## src/rtl/ram_sync_clr.sv

```systemverilog
// ram_sync_clr: single-port synchronous RAM with a registered, enabled read,
// selectable read-during-write behaviour and a clear sequencer that sweeps
// every word to CLR_VAL after reset or on request.
module ram_sync_clr #(
    parameter int                DATA_W   = 8,
    parameter int                ADDR_W   = 8,
    parameter int                DEPTH    = 1 << ADDR_W,
    parameter int                RDW_MODE = 0,
    parameter logic [DATA_W-1:0] CLR_VAL  = '0
) (
    input  logic              clk,
    input  logic              rst_n,
    input  logic [ADDR_W-1:0] addr,
    input  logic [DATA_W-1:0] din,
    input  logic              we,
    input  logic              re,
    input  logic              clr_req,
    output logic [DATA_W-1:0] dout,
    output logic              dout_valid,
    output logic              busy
);

    localparam logic ST_IDLE  = 1'b0;
    localparam logic ST_CLEAR = 1'b1;

    // Index width of the physical array; a 1-word array still needs a 1-bit index.
    localparam int IDX_W = (DEPTH > 1) ? $clog2(DEPTH) : 1;

    localparam logic [ADDR_W-1:0] LAST_ADDR = ADDR_W'(DEPTH - 1);
    localparam logic [ADDR_W:0]   DEPTH_EXT = (ADDR_W + 1)'(DEPTH);

    logic [DATA_W-1:0] mem [DEPTH];

    logic              state_q, state_d;
    logic [ADDR_W-1:0] clr_cnt_q, clr_cnt_d;
    logic [DATA_W-1:0] dout_q, dout_d;
    logic              dout_valid_q, dout_valid_d;

    logic              addr_ok;
    logic [IDX_W-1:0]  acc_idx;
    logic [DATA_W-1:0] rd_data;
    logic              mem_we;
    logic [IDX_W-1:0]  mem_widx;
    logic [DATA_W-1:0] mem_wdata;

    // Address decode and array read; out-of-range words read back as CLR_VAL.
    always_comb begin
        addr_ok = ({1'b0, addr} < DEPTH_EXT);
        acc_idx = addr[IDX_W-1:0];
        rd_data = CLR_VAL;
        if (addr_ok) begin
            rd_data = mem[acc_idx];
        end
    end

    // Next-state logic: clear sweep, clear request, and normal access.
    always_comb begin
        state_d      = state_q;
        clr_cnt_d    = clr_cnt_q;
        dout_d       = dout_q;
        dout_valid_d = 1'b0;
        mem_we       = 1'b0;
        mem_widx     = acc_idx;
        mem_wdata    = din;
        case (state_q)
            ST_CLEAR: begin
                // Port inputs are ignored; one word is cleared per cycle.
                mem_we    = 1'b1;
                mem_widx  = clr_cnt_q[IDX_W-1:0];
                mem_wdata = CLR_VAL;
                if (clr_cnt_q == LAST_ADDR) begin
                    state_d   = ST_IDLE;
                    clr_cnt_d = '0;
                end else begin
                    clr_cnt_d = clr_cnt_q + ADDR_W'(1);
                end
            end
            default: begin
                if (clr_req) begin
                    // Clear takes priority; a same-cycle access is dropped.
                    state_d   = ST_CLEAR;
                    clr_cnt_d = '0;
                end else begin
                    mem_we = we && addr_ok;
                    if (re) begin
                        dout_valid_d = 1'b1;
                        // Array read sees pre-write contents, giving old-data
                        // behaviour unless forwarding of din is selected.
                        if ((RDW_MODE != 0) && we && addr_ok) begin
                            dout_d = din;
                        end else begin
                            dout_d = rd_data;
                        end
                    end
                end
            end
        endcase
    end

    // Control and output registers with synchronous reset into the sweep.
    always_ff @(posedge clk) begin
        if (!rst_n) begin
            state_q      <= ST_CLEAR;
            clr_cnt_q    <= '0;
            dout_q       <= '0;
            dout_valid_q <= 1'b0;
        end else begin
            state_q      <= state_d;
            clr_cnt_q    <= clr_cnt_d;
            dout_q       <= dout_d;
            dout_valid_q <= dout_valid_d;
        end
    end

    // Storage array; no reset, contents are initialised by the sweep.
    always_ff @(posedge clk) begin
        if (rst_n && mem_we) begin
            mem[mem_widx] <= mem_wdata;
        end
    end

    assign dout       = dout_q;
    assign dout_valid = dout_valid_q;
    assign busy       = (state_q == ST_CLEAR);

endmodule

```

## config.mk

```make
export PLATFORM = asap7
export DESIGN_NAME = ram_sync_clr
export DESIGN_NICKNAME = d
export VERILOG_FILES = /design/src/rtl/ram_sync_clr.sv
export SDC_FILE = /design/constraint.sdc
export NUM_CORES = 2
export LEC_CHECK = 0
export BUFFER_PORTS_ARGS = -buffer_cell BUFx2_ASAP7_75t_R
export CAP_MARGIN = 20
export CORE_UTILIZATION = 40
export CORNER = WC
export CTS_CLUSTER_DIAMETER = 10
export CTS_CLUSTER_SIZE = 8
export DETAILED_ROUTE_END_ITERATION = 10
export GPL_TIMING_DRIVEN = 0
export RECOVER_POWER = 25
export SETUP_SLACK_MARGIN = 40.0
export SKIP_CTS_REPAIR_TIMING = 1
export SLEW_MARGIN = 20
export SYNTH_ARGS = -nofsm -noshare
export SYNTH_HDL_FRONTEND = slang
export SYNTH_SLANG_ARGS = --single-unit
```

## constraint.sdc

```tcl
# times in ps, capacitances in fF
create_clock -name clk -period 527 [get_ports clk]
set_input_delay 52.7 -clock clk [delete_from_list [all_inputs] [get_ports clk]]
set_output_delay 52.7 -clock clk [all_outputs]
set_load 10 [all_outputs]
```

==> run metrics <==
Leak Pwr=24880 nW; DIE HEIGHT=around 61 um; Hold Crit Class=in -> reg; Detailed Place HPWL=a little over 50 mm; main combinational cell family by area after synthesis=compound AO/OA/AOI/OAI gates; vias in the first global route=94630; die area=~0.0037 mm^2; clock buffer count from CTS=between 200 and 300; Die X-Extent=between 60 and 70 um; via/cell ratio=about 11; Yosys cell types=33; detailed-route wire length=78.40 mm; post-synthesis xor/xnor area fraction=less than 1%; M4 WL=between 15 and 20 mm; Post-Syn Area per Cell=around 0.13 um^2; drt drc=0; layout cell share with drive strength beyond 1=29.80%; adder-cell share of the synthesized area=0%; asr flop ratio synth=0%; Sw Pwr=2.340 mW; post-synthesis compound-gate area fraction=around a quarter; first-pass GRT wire length=93.80 mm; post-synthesis simple-gate area fraction=23.24%; Initial DRC Count=3859; # diodes=0; Skew-Pair Late Insertion Delay=188 ps; Post-synth top flop=DFFHQNx1; Overflow after GRT=0; area grow syn2layout=18.62%; Clk pin slew, worst setup/hold paths=15 ps; crit path launch=addr[4]; H-tree Lvls=5; crit path DAT=about 800 ps; Routed M2 length=19.93 mm; Final Hold Fails=0; fin crit period=around 660 ps; DRT antenna net count=0; clock buffer depth=4; Avg WL per Cell=~6.4 um; crit-path max FO=10; Final nets=between 10000 and 15000; Cell Pwr Density=6533 mW/mm^2; Crit Path Class=in -> reg; gpl congestion=approximately 0.77; critical path endpoint category=register; Gate power share=under 10%; root buffer cell=BUFx16f; GRT Overall Usage=around a quarter; row count=218; FF-to-FF End=mem[247][5]$_DFFE_PP_; r2r setup slk=-72 ps; Clock power frac=a little under three fifths; M3 wire length=31.26 mm; R2R cell count=11; WHS=around 1.4 ps; fmax=~1500 MHz; final cell area excluding filler cells=around 0.0016 mm^2; largest net degree at the start of global routing=11; CTS sink cnt=just over 2000; I/O Pins=31; # setup viols final=slightly above 2000; RSZ-0062 raised after global routing=yes; reg2reg start=busy$_SDFF_PN1_; Post-Syn Area=0.001391 mm^2; Final period util=124.5%; CP Launch Type=input pin; P_int=between 8 and 9 mW; CP Data Required Time=~670 ps; count of input and output buffers=26; DRT Pass-1 Iters=6; failing checks=setup timing; CTS tree=built; syn_nets=10800; synthesized flop and latch total=slightly above 2000; routed vias=129400; CP Capture Point=dout[4]$_SDFFE_PN0P_; Worst-Margin Slew=between 300 and 400 ps; YS warnings=1; fin worst setup slack=-129.3 ps; post-synthesis sequential area ratio=a little over two fifths; status=finished with violations; Max-Cap Viols=0; switching share of power=21.71%; uppermost layer routed=M7; core footprint=0.003468 mm^2; initial core utilization=approximately two fifths; VDD IR-drop max=around 3.8 mV; fin. max-slew vios=0; Clock Skew=roughly 26 ps; slew margin rel.=around 4.5%; Post-Syn Instances=about 11000; Placement Cell Area=roughly 0.0014 mm^2; sequential group share of total power=34.8%
==> logic make-up after synthesis <==
family,Yosys count
simple gates,3681
compound gates,3564
flops,2066
buf+inv,1464
xor+xnor,3
==> critical path: stages <==
cell     delay [ps]
BUFx2            35
BUFx2            94
INVx2            83
BUFx3            93
BUFx3           111
AND3x1           94
AO211x2          56
AO21x1           66
AO221x1          53
==> worst min path at each step <==
stage / endpoint / slack, ps / from / cells after the start
floorplan: clr_cnt_q[0]$_SDFFE_PN0P_ / 73 / clr_req / 2
global route: dout[2]$_SDFFE_PN0P_ / 2 / addr[6] / 4
finish: clr_cnt_q[2]$_SDFFE_PN0P_ / 1 / clr_req / 7
global placement: mem[255][6]$_DFFE_PP_ / 96 / mem[255][6]$_DFFE_PP_ / 2
CTS: clr_cnt_q[7]$_SDFFE_PN0P_ / -100 / rst_n / 2
detailed placement: mem[255][3]$_DFFE_PP_ / 97 / mem[255][3]$_DFFE_PP_ / 2
==> power groups by stage <==
| stage | clock network, mW | logic (mW) | registers, mW |
|---|---|---|---|
| floorplan | 0 | 0.392 | 3.84 |
| global route | 6.25 | 0.796 | 3.75 |
| detailed placement | 0 | 0.731 | 3.84 |
| CTS | 6.10 | 0.733 | 3.75 |
| finish | 6.18 | 0.845 | 3.75 |
| global placement | 0 | 0.728 | 3.84 |
==> flip-flops by register name, summed over array words and instances (netlist names) <==
signal / flops
busy: 1
clr_cnt_q: 8
dout: 8
dout_valid: 1
mem: 2048
==> layout make-up <==
class	instances	area (um^2)
plain buffers	1069	127.6
repair buffers	487	45.84
clock buffers	306	129.6
fillers	16480	1818
clock inverters	15	4.870
flip-flops and latches	2066	602.4
inverters	395	17.39
well taps	656	19.13
multi-input cells	7250	702.8
==> Yosys cell counts, types with 2 or more instances <==
cell	instances	area [um^2]
NAND2x1	633	55.37
XOR2x2	2	0.3208
INVx1	392	17.15
AOI211x1	194	33.94
OR3x1	38	3.324
AO32x1	22	2.566
OR4x1	80	8.165
OAI22x1	2	0.2916
AND2x2	385	33.68
OA33x2	66	9.623
AO221x1	66	9.623
OA211x2	598	69.75
NOR2x1	2038	178.3
OA221x2	24	5.599
AO21x1	2337	204.4
AND3x1	159	13.91
BUFx2	953	69.47
BUFx4f	2	0.2333
OR2x2	346	30.27
OR5x1	2	0.2333
INVx2	2	0.1166
BUFx6f	7	1.021
OA21x2	30	3.062
AO22x1	2	0.2624
AOI21x1	5	0.5832
OAI21x1	156	18.20
BUFx3	107	9.360
DFFHQNx1	2066	602.4
AO33x2	60	8.748
==> stage by stage <==
step	TNS, ps	worst slack [ps]	utilization [%]	total power, mW	cells
4_1_cts	-222420	-212.4	45.23	10.59	11800
5_1_grt	-83808	-65.19	47.57	10.79	12240
3_3_place_gp	-292176	-386.6	41.28	4.573	11460
3_5_place_dp	-262864	-384.5	41.35	4.576	11470
2_1_floorplan	-746.7	-4.872	-	4.235	10780
6_report	-85945	-129.3	47.57	10.78	12240
==> placed cells by master (no fill, tap or decap), drive strengths merged, types with 10 or more instances in the layout <==
| cell | count |
|---|---|
| OR4 | 80 |
| AND3 | 159 |
| OA211 | 598 |
| AOI211 | 194 |
| OAI21 | 156 |
| AND2 | 386 |
| OA33 | 66 |
| AO33 | 60 |
| OA21 | 30 |
| OA221 | 24 |
| NOR2 | 2039 |
| AO32 | 22 |
| NAND2 | 633 |
| AO21 | 2337 |
| OR3 | 38 |
| AO221 | 66 |
| OR2 | 346 |
| INV | 400 |
| BUF | 1862 |
| CKINVDC | 10 |
| DFFHQN | 2066 |
==> layer usage <==
layer,vias up,GRT usage (%)
M7,-,0.09331
M6,98,0.2688
M5,671,13.68
M4,4227,20.28
M3,17260,41.60
M2,69350,43.30
M1,37790,-
Power figures use the tool's default switching activity.
